--- src/rtl/regfile_access_ctrl.sv ---
// Synchronous initiator for the unclocked 32x32 register file: sequences
// setup/strobe/release on rf_write for writes and fills, and returns read pairs.
module regfile_access_ctrl #(
    parameter int DATA_W        = 32,
    parameter int ADDR_W        = 5,
    parameter int STROBE_CYCLES = 1,
    parameter int READ_SETTLE   = 1
) (
    input  logic              clk,
    input  logic              rst_n,
    input  logic              cmd_valid,
    output logic              cmd_ready,
    input  logic [1:0]        cmd_op,
    input  logic [ADDR_W-1:0] cmd_addr_a,
    input  logic [ADDR_W-1:0] cmd_addr_b,
    input  logic [DATA_W-1:0] cmd_data,
    input  logic [5:0]        cmd_count,
    output logic              op_done,
    output logic              rsp_valid,
    input  logic              rsp_ready,
    output logic [DATA_W-1:0] rsp_data1,
    output logic [DATA_W-1:0] rsp_data2,
    output logic              rf_write,
    output logic [ADDR_W-1:0] rf_register_no,
    output logic [DATA_W-1:0] rf_reg_data,
    output logic [ADDR_W-1:0] rf_read_reg1,
    output logic [ADDR_W-1:0] rf_read_reg2,
    input  logic [DATA_W-1:0] rf_read_data1,
    input  logic [DATA_W-1:0] rf_read_data2
);

    // Handshakes: a command transfers on an edge with cmd_valid && cmd_ready;
    // a response transfers on an edge with rsp_valid && rsp_ready. Neither
    // valid depends combinationally on its ready.

    localparam int CNT_MAX = (STROBE_CYCLES > READ_SETTLE) ? STROBE_CYCLES : READ_SETTLE;
    localparam int CNT_W   = (CNT_MAX > 1) ? $clog2(CNT_MAX) : 1;
    localparam logic [CNT_W-1:0] STROBE_LAST = CNT_W'(STROBE_CYCLES - 1);
    localparam logic [CNT_W-1:0] SETTLE_LAST = CNT_W'(READ_SETTLE - 1);
    localparam logic [5:0]       FILL_MAX    = 6'd32;

    typedef enum logic [2:0] {
        IDLE      = 3'd0,
        W_SETUP   = 3'd1,
        W_STROBE  = 3'd2,
        W_RELEASE = 3'd3,
        R_SETTLE  = 3'd4,
        R_RESP    = 3'd5,
        NOP_DONE  = 3'd6
    } state_t;

    state_t            state_q, state_d;
    logic [CNT_W-1:0]  cnt_q, cnt_d;
    logic [5:0]        remaining_q, remaining_d;
    logic              alive_q;
    logic [ADDR_W-1:0] waddr_q, waddr_d;
    logic [DATA_W-1:0] wdata_q, wdata_d;
    logic [ADDR_W-1:0] rsel1_q, rsel1_d;
    logic [ADDR_W-1:0] rsel2_q, rsel2_d;
    logic [DATA_W-1:0] rsp1_q, rsp1_d;
    logic [DATA_W-1:0] rsp2_q, rsp2_d;

    always_comb begin
        state_d     = state_q;
        cnt_d       = cnt_q;
        remaining_d = remaining_q;
        waddr_d     = waddr_q;
        wdata_d     = wdata_q;
        rsel1_d     = rsel1_q;
        rsel2_d     = rsel2_q;
        rsp1_d      = rsp1_q;
        rsp2_d      = rsp2_q;

        case (state_q)
            IDLE: begin
                if (cmd_valid && alive_q) begin
                    case (cmd_op)
                        2'b00: begin
                            state_d     = W_SETUP;
                            waddr_d     = cmd_addr_a;
                            wdata_d     = cmd_data;
                            remaining_d = 6'd1;
                        end
                        2'b01: begin
                            // A zero-length fill completes like a nop.
                            if (cmd_count == 6'd0) begin
                                state_d = NOP_DONE;
                            end else begin
                                state_d     = W_SETUP;
                                waddr_d     = cmd_addr_a;
                                wdata_d     = cmd_data;
                                remaining_d = (cmd_count > FILL_MAX) ? FILL_MAX : cmd_count;
                            end
                        end
                        2'b10: begin
                            state_d = R_SETTLE;
                            rsel1_d = cmd_addr_a;
                            rsel2_d = cmd_addr_b;
                            cnt_d   = '0;
                        end
                        default: state_d = NOP_DONE;
                    endcase
                end
            end
            W_SETUP: begin
                state_d = W_STROBE;
                cnt_d   = '0;
            end
            W_STROBE: begin
                if (cnt_q == STROBE_LAST) begin
                    state_d = W_RELEASE;
                end else begin
                    cnt_d = cnt_q + CNT_W'(1);
                end
            end
            W_RELEASE: begin
                // Address and data advance only after the strobe has fallen,
                // so the bus is held through the release cycle.
                if (remaining_q > 6'd1) begin
                    state_d     = W_SETUP;
                    remaining_d = remaining_q - 6'd1;
                    waddr_d     = waddr_q + ADDR_W'(1);
                    wdata_d     = wdata_q + DATA_W'(1);
                end else begin
                    state_d     = IDLE;
                    remaining_d = 6'd0;
                end
            end
            R_SETTLE: begin
                if (cnt_q == SETTLE_LAST) begin
                    state_d = R_RESP;
                    rsp1_d  = rf_read_data1;
                    rsp2_d  = rf_read_data2;
                end else begin
                    cnt_d = cnt_q + CNT_W'(1);
                end
            end
            R_RESP: begin
                if (rsp_ready) begin
                    state_d = IDLE;
                end
            end
            NOP_DONE: state_d = IDLE;
            default:  state_d = IDLE;
        endcase
    end

    always_ff @(posedge clk) begin
        if (!rst_n) begin
            state_q     <= IDLE;
            cnt_q       <= '0;
            remaining_q <= 6'd0;
            alive_q     <= 1'b0;
            waddr_q     <= '0;
            wdata_q     <= '0;
            rsel1_q     <= '0;
            rsel2_q     <= '0;
            rsp1_q      <= '0;
            rsp2_q      <= '0;
        end else begin
            state_q     <= state_d;
            cnt_q       <= cnt_d;
            remaining_q <= remaining_d;
            alive_q     <= 1'b1;
            waddr_q     <= waddr_d;
            wdata_q     <= wdata_d;
            rsel1_q     <= rsel1_d;
            rsel2_q     <= rsel2_d;
            rsp1_q      <= rsp1_d;
            rsp2_q      <= rsp2_d;
        end
    end

    // alive_q keeps cmd_ready low while reset is held.
    assign cmd_ready      = alive_q && (state_q == IDLE);
    assign rf_write       = (state_q == W_STROBE);
    assign op_done        = ((state_q == W_RELEASE) && (remaining_q <= 6'd1)) ||
                            (state_q == NOP_DONE);
    assign rsp_valid      = (state_q == R_RESP);
    assign rsp_data1      = rsp1_q;
    assign rsp_data2      = rsp2_q;
    assign rf_register_no = waddr_q;
    assign rf_reg_data    = wdata_q;
    assign rf_read_reg1   = rsel1_q;
    assign rf_read_reg2   = rsel2_q;

endmodule

--- config.mk ---
export PLATFORM = asap7
export DESIGN_NAME = regfile_access_ctrl
export DESIGN_NICKNAME = d
export VERILOG_FILES = /design/src/rtl/regfile_access_ctrl.sv
export SDC_FILE = /design/constraint.sdc
export NUM_CORES = 1
export LEC_CHECK = 0
export ABC_AREA = 1
export BUFFER_PORTS_ARGS = -buffer_cell BUFx2_ASAP7_75t_R
export CAP_MARGIN = 20
export CORE_MARGIN = 2
export CORE_UTILIZATION = 55
export CORNER = BC
export DETAILED_ROUTE_END_ITERATION = 6
export PLACE_DENSITY_LB_ADDON = 0.2
export SLEW_MARGIN = 20
export SYNTH_ARGS = -nofsm -noshare
export SYNTH_HDL_FRONTEND = slang
export SYNTH_SLANG_ARGS = --single-unit
--- constraint.sdc ---
# times in ps, capacitances in fF
create_clock -name clk -period 316 [get_ports clk]
set_clock_uncertainty 10 [all_clocks]
set_input_delay 47.4 -clock clk [delete_from_list [all_inputs] [get_ports clk]]
set_output_delay 47.4 -clock clk [all_outputs]
set_load 1 [all_outputs]
# [After elaboration in Yosys (flattened, before gate mapping)]
# Cells that the tools add are included.
# W data, S select, Z words.
[totals] elab_cells=79 output_inout_bits=115 ff_bits=122
[classes] reduce_logical=16 addsub=4 n_mux=29 bitwise=1 eq_ne=16 n_lt_le_gt_ge=3
[op_table] op="$pmux W32 S2" n=2
[op_table] op="$mux W32" n=3
[op_table] op="$add A32 B1 Y32 const B" n=1
[op_table] op="$mux W6" n=4
[op_table] op="$pmux W6 S2" n=2
[op_table] op="$pmux W5 S2" n=2
[op_table] op="$pmux W3 S6" n=1
[op_table] op="$mux W3" n=5
[op_table] op="$mux W5" n=3
[op_table] op="$eq A3 B3 Y1 const B" n=3
[op_table] op="$pmux W3 S3" n=1
[op_table] op="$ne A2 B2 Y1 const B" n=4
[op_table] op="$reduce_and A4 Y1" n=2
[op_table] op="$eq A3 B2 Y1 const B" n=2
[op_table] op="$gt A6 B1 Y1 const B" n=1
[op_table] op="$gt A6 B6 Y1 const B" n=1
[op_table] op="$le A6 B1 Y1 const B" n=1
[op_table] op="$logic_not A6 Y1" n=1
[op_table] op="$reduce_and A3 Y1" n=2
[op_table] op="$sub A6 B1 Y6 const B" n=1
[op_table] op="$add A5 B1 Y5 const B" n=1
[op_table] op="$mux W1" n=5
[op_table] op="$reduce_and A5 Y1" n=1
[op_table] op="$ne A2 B1 Y1 const B" n=2
[op_table] op="16 further kinds" n=18

# [Longest topological paths before layout]
# Gate-level depths: netlist (run 1).
[logic_depth] ltp_word=6 depth_mapped=10 depth_no_buf=10

# [Worst setup path before layout (run 1)]
# OpenSTA, ideal clock, no wires.
[synth_timing] path_kind="register to register" from="reg state_q[1]" to="reg wdata_q[6], in the netlist rf_reg_data[6]" slack_ps=89.1 path_stages_with_launch=10 path_buffers=3 setup_ps=15.3 period_less_slack_ps=226.9 arrival_ps=201.5 required_time_ps=290.7 cell_sequence="DFFHQNx1 NOR2x2 NAND2x2 AO21x1 BUFx4f OAI21x1 BUFx6f BUFx6f NAND2x1 AND3x1"
[synth_via] elab_chain_len=3
[synth_rtl] item="start: declaration" line="52" source="state_t state_q, state_d;"
[synth_rtl] item="start signal: assignment" line="161" source="state_q <= state_d;"
[synth_rtl] item="$eq A3 B2 Y1 or $logic_not A3 Y1 (tied branches)" line="74" source="case (state_q)"
[synth_rtl] item="$ne A2 B2 Y1 (no source line) (tied with other cells)"
[synth_rtl] item="$reduce_and A5 Y1 (no source line)"
[synth_rtl] item="end signal: assignment" line="166" source="wdata_q <= wdata_d;"
[synth_rtl] item="end: declaration" line="57" source="logic [DATA_W-1:0] wdata_q, wdata_d;"
# Several ways; a longest one is shown, not always the timed one.
# A chain may end at the register's enable or synchronous reset.

# [Worst setup path in the final report (run 1)]
[layout_timing] from="reg state_q[1]" to="reg wdata_q[10], in the netlist rf_reg_data[10]"
# Same word-level chain as after synthesis.

==> metrics.md, run 1 <==
| Metric | Value |
|---|---|
| Outcome | `completed` |
| Post-layout min period | `303 ps` |
| CP endpoint kind | `flip-flop` |
| Share of cells above drive strength 1 | `46.1%` |
| Worst setup path endpoint | `rf_reg_data[10]$_SDFFE_PN0P_` |
| Vias/cell | `6.53` |
| Port buffer count | `232` |
| Vias | `8,057` |
| Crit-path slowest cell | `DFFHQNx1` |
| Pins over their slew limit | `0` |
| R2r worst-path depth | `7` |
| Flop-to-flop setup slack | `13 ps` |
| Synth Net Count | `949` |
| Core ar. | `172 um2` |
| Num ports | `between 200 and 250` |
| Final setup vio count | `0` |
| Clock latency on the worst-skew pair | `a little over 60 ps` |
| Largest net degree at the start of global routing | `95` |
| Hpwl dp | `1840 um` |
| Routed wire per std cell | `about 2.0 um` |
| Yosys reg bits | `121` |
| WS Path Type | `flip-flop to flip-flop` |
| Rows | `48` |
| Area growth from synthesis to layout | `29.2%` |
| Warnings, synthesis | `1` |
| GRT Total Usage | `9.87%` |
| R2r endpoint | `rf_reg_data[10]$_SDFFE_PN0P_` |
| P_int | `1.66 mW` |
| Fmax | `3.30 GHz` |
| Setup tns final | `0 ps` |
| Die Y | `~17 um` |
| Worst Path Max Fanout | `34` |
| Number of max-cap violations | `0` |
| Sequential cell fraction of total power | `37.5%` |
| Clock slew at reported path FFs | `12 ps` |
| PD cells | `19,300 mW/mm2` |
| Cell Chain, Critical Path | `NOR2x2, NAND2x2, AO21x1, OAI21x1, INVx2, OA21x2, AND2x2` |
| Clk root buf | `BUFx4` |
| First-pass GRT wire length | `3860 um` |
| Worst Setup Start Kind | `flip-flop` |
| CTS Buffer Depth | `2` |
| Clk sinks | `121` |
| Min-Delay Path Class | `primary input to flip-flop` |
| Die Area | `301 um2` |
| Routed Wire Length | `2500 um` |
| Worst path required time | `358 ps` |
| Peak supply drop | `5.19 mV` |
| DRC viols | `0` |
| Critical Path AT | `roughly 340 ps` |
| Syn avg cell area | `0.118 um2` |
| CTS tree | `done` |
| Post-Syn Instances | `831` |
| Seq/Total Area, Yosys | `around 36%` |
| Combinational power share | `roughly 34%` |
| Final GP Congestion | `0.575` |
| Drt first pass iters | `4` |
| R2R Path Start | `state_q[1]$_SDFFE_PN0P_` |
| Critical path startpoint | `state_q[1]$_SDFFE_PN0P_` |
| Actual slew at the worst max-slew pin | `about 250 ps` |
| Mapped cell area | `97.9 um2` |
| Number of global-route vias before repair | `7,545` |
| Net Sw Frac | `between 30% and 40%` |
| Tcrit/Tclk final | `95.9%` |
| Remaining global-route overflow | `0` |
| Power Total | `roughly 2.4 mW` |
| Die Wd | `17.3 um` |
| Max_slew headroom | `between 20% and 30%` |
| Final Hold Fails | `0` |
| Sw Pwr | `0.777 mW` |
| Pleak | `79.9 nW` |
| Unrepaired setup endpoints after global routing | `no` |
| Post-DRT Antenna Nets | `0` |
| Clock group share of total power | `28.7%` |
| Count of different cell masters after synthesis | `30` |
| NumNets Final | `between 1,000 and 1,500` |
| Htree depth | `4` |
| First DRT Iteration DRCs | `216` |
| Cts bufs inserted | `17` |
| Post-CTS setup buffer count | `0` |
| Max incr delay on CP | `52 ps` |
| Initial Util | `56.9%` |
| Antenna Diode Count | `0` |
critical path: cells and delay by family (launching register included):
kind	cells	cell delay, ps
DFF	1	52
AOI/OAI and AO/OA	3	87
buffers and inverters	1	46
and+or+nand+nor	3	71
cell families (layout without fill, tap and decap cells):
family	count (synthesis)	count (layout)	synth area share [%]
AO/OA/AOI/OAI	232	232	26.0
AND/OR/NAND/NOR	278	278	25.8
XOR/XNOR	14	14	2.29
buffers and inverters	186	492	9.89
flip-flops	121	121	36.0
sequential cells by signal (all words and copies together), names as in the netlist:
name,count
rsp_data2,32
rsp_data1,32
state_q,3
alive_q,1
remaining_q,6
rf_read_reg2,5
rf_read_reg1,5
rf_reg_data,32
rf_register_no,5
through the flow:
step / setup slack (ps) / cell area (um2) / utilization, % / hold slack [ps] / instances
finish: 13.0 / 127 / 73.5 / 2.26 / 1233
global route: 8.61 / 127 / 73.5 / 0.372 / 1233
CTS: 8.39 / 126 / 73.5 / 0.144 / 1233
detailed placement: 25.0 / 115 / 67.0 / 34.4 / 1126
global placement: 29.9 / 115 / 67.0 / 34.3 / 1126
floorplan: 89.1 / 97.9 / - / 28.2 / 831
worst min path at each step:
stage                                        to  depth (start not counted)  slack [ps]                         from
finish              rf_reg_data[0]$_SDFFE_PN0P_                          4           2                  cmd_data[0]
CTS                 rf_reg_data[0]$_SDFFE_PN0P_                          4         0.1                  cmd_data[0]
floorplan                       alive_q$_DFF_P_                          0          28                        rst_n
global placement    remaining_q[2]$_SDFFE_PN0P_                          1          34  remaining_q[2]$_SDFFE_PN0P_
global route        rf_reg_data[0]$_SDFFE_PN0P_                          4         0.4                  cmd_data[0]
detailed placement  remaining_q[2]$_SDFFE_PN0P_                          1          34  remaining_q[2]$_SDFFE_PN0P_
metal layers:
metal / wire length, um / GRT usage (%) / up-vias
M2: 943 / 21.8 / 4124
M4: 302 / 4.36 / 143
M6: 0 / 0 / 0
M3: 1110 / 18.5 / 543
M1: - / - / 3247
M5: 148 / 3.76 / 0
M7: 0 / 0 / -
synthesized netlist by cell type:
library cell | instances | area (um2)
OAI22x1 | 1 | 0.146
AND3x1 | 13 | 1.14
OAI21x1 | 31 | 3.62
NOR3x1 | 7 | 1.12
NAND2x1 | 145 | 12.7
BUFx2 | 39 | 2.84
OR4x1 | 2 | 0.204
NAND2x2 | 2 | 0.292
NAND3x1 | 2 | 0.321
AOI21x1 | 39 | 4.55
AO32x1 | 1 | 0.117
AND4x1 | 1 | 0.102
XOR2x2 | 12 | 1.92
BUFx6f | 2 | 0.292
OA211x2 | 74 | 8.63
DFFHQNx1 | 121 | 35.3
AOI22x1 | 1 | 0.146
NOR2x1 | 65 | 5.69
AND2x2 | 35 | 3.06
AOI211x1 | 1 | 0.175
NOR2x2 | 2 | 0.292
AO21x1 | 42 | 3.67
XNOR2x2 | 2 | 0.321
OR2x2 | 4 | 0.350
BUFx3 | 2 | 0.175
INVx2 | 3 | 0.175
AO22x1 | 3 | 0.394
BUFx4f | 1 | 0.117
OA21x2 | 39 | 3.98
INVx1 | 139 | 6.08
power groups by stage:
stage	Clock, mW	Combinational (mW)	Sequential (mW)
3_3_place_gp	0	0.792	0.932
6_report	0.701	0.825	0.916
5_1_grt	0.724	0.865	0.924
4_1_cts	0.705	0.823	0.915
2_1_floorplan	0	0.598	0.921
3_5_place_dp	0	0.796	0.934
what timing repair did:
item / CTS / global route
hold buffers: 76 / 0
gates resized for setup: 0 / 1
endpoints found under the setup margin: 0 / 1
hold endpoints to repair: 76 / 0
cell usage in the layout (no fill, tap or decap), types with 12 or more instances in the layout:
master      n
OAI21x1    31
INVx1     138
BUFx2     308
NOR2x1     65
AO21x1     42
AOI21x1    39
XOR2x2     12
OA211x2    74
BUFx10     16
OA21x2     39
DFFHQNx1  121
AND3x1     13
NAND2x1   145
AND2x2     35
final cells by class:
class | count | area [um2]
Timing Repair Buffer | 319 | 23.5
Inverter | 142 | 6.27
Tap cell | 96 | 2.80
Fill cell | 938 | 45.7
Clock buffer | 20 | 4.48
Sequential cell | 121 | 35.3
Multi-Input combinational cell | 524 | 53.0
Clock inverter | 11 | 1.20
No activity file was read; power rests on OpenSTA's default activity.
==> run 2: changes to the inputs <==
PLACE_DENSITY = 0.85   (was unset)
PLACE_DENSITY_LB_ADDON = unset   (was 0.2)
==> metrics.md, run 2 (synthesized netlist as in run 1, its figures left out) <==
| Metric | Value |
|---|---|
| Peak supply drop | `6.37 mV (+23%)` |
| Actual slew at the worst max-slew pin | `125 ps (-126 ps)` |
| Commonest cells after routing, fill and taps aside | `311 x BUFx2, 145 x NAND2x1, 138 x INVx1, 121 x DFFHQNx1, 74 x OA211x2` |
| Area growth from synthesis to layout | `29.8%` |
| PD cells | `19,200 mW/mm2 (-0.50%)` |
| Pleak | `80.3 nW (+0.56%)` |
| Die Area | `301 um2 (unchanged)` |
| Fmax | `3.31 GHz (+0.38%)` |
| Clk root buf | `BUFx4` |
| Min-Delay Path Class | `primary input to flip-flop` |
| Cts bufs inserted | `17 (unchanged)` |
| Worst Path Max Fanout | `16 (-53%)` |
| Vias/cell | `6.68 (+2.3%)` |
| Final Hold Fails | `0 (unchanged)` |
| WL M3 | `1210 um (+8.9%)` |
| Number of global-route vias before repair | `7,677 (+1.7%)` |
| Pins over their slew limit | `0 (unchanged)` |
| Routed wire per std cell | `2.16 um (+6.4%)` |
| Htree depth | `4 (unchanged)` |
| GRT Total Usage | `10.5% (+0.61 points)` |
| Remaining global-route overflow | `0 (unchanged)` |
| Filler cell count | `815 (-13%)` |
| Power Total | `2.44 mW (about the same)` |
| Max_slew headroom | `61.0% (+39 points)` |
| Clock slew at reported path FFs | `12 ps (about the same)` |
| Die Wd | `17.3 um (unchanged)` |
| Rows | `48 (unchanged)` |
| Setup ws final | `14.1 ps (+1.15 ps)` |
| Clock latency on the worst-skew pair | `64 ps (+2 ps)` |
| Share of cells above drive strength 1 | `46.3% (+0.24 points)` |
| CTS Buffer Depth | `2 (unchanged)` |
| Post-DRT Antenna Nets | `0 (unchanged)` |
| Dpl ws | `37.9 ps (+12.9 ps)` |
| Vias | `8,274 (+2.7%)` |
| Critical Path AT | `244 ps (-100 ps)` |
| Tcrit/Tclk final | `95.5% (-0.36 points)` |
| WS Path Type | `flip-flop to output pin` |
| CP endpoint kind | `output pin` |
| Die Y | `17.3 um (unchanged)` |
| First DRT Iteration DRCs | `160 (-26%)` |
| Flop-to-flop setup slack | `33 ps (+20 ps)` |
| Initial Util | `56.9% (unchanged)` |
| Port buffer count | `232 (unchanged)` |
| Commonest non-fill, non-tap cell in the layout | `BUFx2` |
| DP Area | `116 um2 (+0.28%)` |
| Wl on M2 | `990 um (+5.0%)` |
| Outcome | `completed` |
| Worst Setup Start Kind | `flip-flop` |
| Routed Wire Length | `2670 um (+6.8%)` |
| Final setup vio count | `0 (unchanged)` |
| Number of max-cap violations | `0 (unchanged)` |
| NumNets Final | `1,247 (+0.32%)` |
| First-pass GRT wire length | `4070 um (+5.3%)` |
| Final GP Congestion | `0.591 (+2.7%)` |
| DR WL M4 | `326 um (+7.9%)` |
| Core ar. | `172 um2 (unchanged)` |
| Drt first pass iters | `4 (unchanged)` |
| DRC viols | `0 (unchanged)` |
| Antenna Diode Count | `0 (unchanged)` |
| Fin area | `127 um2 (+0.43%)` |
| Hpwl dp | `1950 um (+6.3%)` |
| Worst path required time | `259 ps (-99 ps)` |
| Largest net degree at the start of global routing | `50 (-47%)` |
| Clk sinks | `121 (unchanged)` |
| Setup tns final | `0 ps (unchanged)` |
| CTS tree | `done` |
| Post-CTS setup buffer count | `0 (unchanged)` |
| Num ports | `233 (unchanged)` |
| Post-layout min period | `302 ps (-1.15 ps)` |
| Unrepaired setup endpoints after global routing | `no` |
## run 2: worst max-delay path, cell delays in order, from the launching register on
cell	delay [ps]
DFFHQNx1	52
NOR2x2	26
NAND2x2	31
INVx3	27
AO32x1	28
BUFx2	15
## run 2: path summary, 6_finish.rpt
| path | start | end | cells after the start |
|---|---|---|---|
| worst min register to register | remaining_q[2]$_SDFFE_PN0P_ | remaining_q[2]$_SDFFE_PN0P_ | 1 |
| worst max register to register | state_q[1]$_SDFFE_PN0P_ | rf_reg_data[24]$_SDFFE_PN0P_ | 8 |
| worst min-delay path | cmd_data[8] | rf_reg_data[8]$_SDFFE_PN0P_ | 4 |
| worst max-delay path | state_q[1]$_SDFFE_PN0P_ | op_done | 5 |
## run 2: per-stage QoR
| step | hold WS [ps] | utilization, % | instances |
|---|---|---|---|
| floorplan | 28.2 | - | 831 |
| global placement | 33.8 | 67.1 | 1129 |
| detailed placement | 33.9 | 67.1 | 1129 |
| CTS | 2.27 | 73.8 | 1238 |
| global route | 0.679 | 73.8 | 1238 |
| finish | 2.21 | 73.8 | 1238 |
## run 2: repair_timing
action	in CTS	in global routing
hold buffers	77	0
gates resized for setup	1	1
endpoints found under the hold margin	77	0
setup endpoints to repair	1	1
## run 2: power breakdown
part / total [mW] / internal, mW / switching [mW]
sequential: 0.917 / 0.806 / 0.111
combinational: 0.833 / 0.431 / 0.402
clock: 0.690 / 0.414 / 0.276
total: 2.44 / 1.65 / 0.789
## run 2: area by class of cell
type                       instances  area [um2]  area share, %
tap                               96        2.80           2.20
sequential                       121        35.3           27.8
clock inverter                    11        1.41           1.11
timing repair buffer             323        23.9           18.8
inverter                         142        6.28           4.95
clock buffer                      21        4.39           3.45
multi-input combinational        524        53.0           41.7
## run 2: layer usage
metal	track usage [%]	vias up	part of all wire (%)
M5	4.09	0	5.5
M6	0	0	0
M7	0	-	0
M3	20.0	596	45
M1	-	3256	-
M4	3.90	139	12
M2	23.2	4283	37
==> run 3: changes to the inputs <==
GPL_TIMING_DRIVEN = 0   (was unset)
==> metrics.md, run 3 (synthesized netlist as in run 1, its figures left out) <==
| Metric | Value |
|---|---|
| CP bufs+invs | `3 (+1)` |
| Fmax | `3.29 GHz (-0.68%)` |
| First-pass GRT wire length | `4310 um (+5.9%)` |
| Worst Setup Start Kind | `flip-flop` |
| Num ports | `233 (unchanged)` |
| Die Area | `301 um2 (unchanged)` |
| Routed wire per std cell | `2.25 um (+4.2%)` |
| Max_slew headroom | `81.6% (+21 points)` |
| Post-layout min period | `304 ps (+2.08 ps)` |
| First DRT Iteration DRCs | `148 (-7.5%)` |
| DP Area | `118 um2 (+1.7%)` |
| Die Wd | `17.3 um (unchanged)` |
| Peak supply drop | `7.41 mV (+16%)` |
| Number of max-cap violations | `0 (unchanged)` |
| Outcome | `completed` |
| Min-Delay Path Class | `primary input to flip-flop` |
| Max incr delay on CP | `53 ps (about the same)` |
| Vias/cell | `6.76 (+1.1%)` |
| Clock latency on the worst-skew pair | `62 ps (about the same)` |
| Area growth from synthesis to layout | `33.0%` |
| Core ar. | `172 um2 (unchanged)` |
| Hold slack final | `3.11 ps (+0.905 ps)` |
| Routed Wire Length | `2860 um (+7.0%)` |
| Final setup vio count | `0 (unchanged)` |
| Clock slew at reported path FFs | `12 ps (about the same)` |
| Final GP Congestion | `0.599 (+1.4%)` |
| Min-delay src | `cmd_data[5]` |
| Tcrit/Tclk final | `96.2% (+0.66 points)` |
| Commonest non-fill, non-tap cell in the layout | `BUFx2` |
| Pleak | `83.0 nW (+3.3%)` |
| Drt first pass iters | `4 (unchanged)` |
| Power Total | `2.55 mW (+4.5%)` |
| Vias | `8,590 (+3.8%)` |
| WS Path Type | `flip-flop to output pin` |
| Cts bufs inserted | `17 (unchanged)` |
| Critical Path AT | `247 ps (+2 ps)` |
| Worst path required time | `259 ps (about the same)` |
| NumNets Final | `1,280 (+2.6%)` |
| Pins over their slew limit | `0 (unchanged)` |
| Rows | `48 (unchanged)` |
| Initial Util | `56.9% (unchanged)` |
| CTS tree | `done` |
| Final Hold Fails | `0 (unchanged)` |
| Antenna Diode Count | `0 (unchanged)` |
| PD cells | `19,600 mW/mm2 (+2.0%)` |
| Critical path startpoint | `state_q[1]$_SDFFE_PN0P_` |
| Fin area | `130 um2 (+2.5%)` |
| Share of cells above drive strength 1 | `47.7% (+1.4 points)` |
| Largest net degree at the start of global routing | `17 (-66%)` |
| Hpwl dp | `2100 um (+7.6%)` |
| Setup tns final | `0 ps (unchanged)` |
| R2R Path Start | `rf_reg_data[0]$_SDFFE_PN0P_` |
| Critical path's top delay family | `buffers and inverters` |
| Crit-path slowest cell | `DFFHQNx1` |
| Commonest cells after routing, fill and taps aside | `349 x BUFx2, 145 x NAND2x1, 139 x INVx1, 121 x DFFHQNx1, 74 x OA211x2` |
| Clk sinks | `121 (unchanged)` |
| Worst Path Max Fanout | `10 (-6)` |
| CTS Buffer Depth | `2 (unchanged)` |
| Htree depth | `4 (unchanged)` |
| DRC viols | `0 (unchanged)` |
| Cell Chain, Critical Path | `NOR2x2, NAND2x2, INVx1, BUFx3, AO32x1, BUFx2` |
| Unrepaired setup endpoints after global routing | `no` |
| Die Y | `17.3 um (unchanged)` |
| Port buffer count | `232 (unchanged)` |
| GRT Total Usage | `11.2% (+0.76 points)` |
| Actual slew at the worst max-slew pin | `58.8 ps (-65.9 ps)` |
| Remaining global-route overflow | `0 (unchanged)` |
| Clk root buf | `BUFx4` |
| Number of global-route vias before repair | `7,913 (+3.1%)` |
| Post-DRT Antenna Nets | `0 (unchanged)` |
| CP endpoint kind | `output pin` |
==> run 3: worst reg2reg max path, stage delays in order (launching register included) <==
cell and delay (ps):
DFFHQNx1 48, NOR2x1 22, NAND2x1 23, NOR2x2 23, NAND2x2 26, INVx1 20
NAND2x1 21, INVx1 11, OAI21x1 11, NAND2x1 8, AOI21x1 9
==> run 3: per-layer routing <==
metal,global-route usage (%),vias up,wire (um)
M3,22.2,673,1320
M1,-,3322,-
M6,0,0,0
M5,3.75,0,138
M4,4.32,136,355
M2,24.5,4459,1040
M7,0,-,0
==> run 3: final cells by class <==
class                   count  area (um2)
clock inverters            10        1.69
plain buffers              44        3.44
multi-input cells         524        52.9
repair buffers            312        22.8
fillers                   829        42.0
inverters                 142        6.25
clock buffers              22        5.03
flip-flops and latches    121        35.3
well taps                  96        2.80
==> run 3: timing repair <==
item                       in CTS  in global routing
resized for setup               1                  0
hold buffers                   79                  0
hold endpoints to repair       78                  0
setup endpoints to repair       1                  0
setup buffers                   1                  0
==> run 3: power by group <==
part | switching [mW] | leakage, nW | internal, mW
Combinational | 0.421 | 57.4 | 0.441
Clock | 0.295 | 5.76 | 0.479
Sequential | 0.109 | 19.8 | 0.806
==> run 3: through the flow <==
step           utilization (%)  std cells  worst slack [ps]
6_report                  75.6       1271              12.1
5_1_grt                   75.6       1271              3.56
4_1_cts                   75.6       1271              14.2
3_5_place_dp              68.3       1159              54.7
3_3_place_gp              68.3       1159              53.5
2_1_floorplan                -        831              89.1
==> run 3: worst paths after layout <==
| path | endpoint | slack (ps) | depth (start not counted) |
|---|---|---|---|
| worst max register to register | rf_reg_data[30]$_SDFFE_PN0P_ | 73 | 10 |
| worst max-delay path | op_done | 12 | 6 |
| worst min register to register | remaining_q[2]$_SDFFE_PN0P_ | 34 | 1 |
| worst min-delay path | rf_reg_data[5]$_SDFFE_PN0P_ | 3 | 4 |
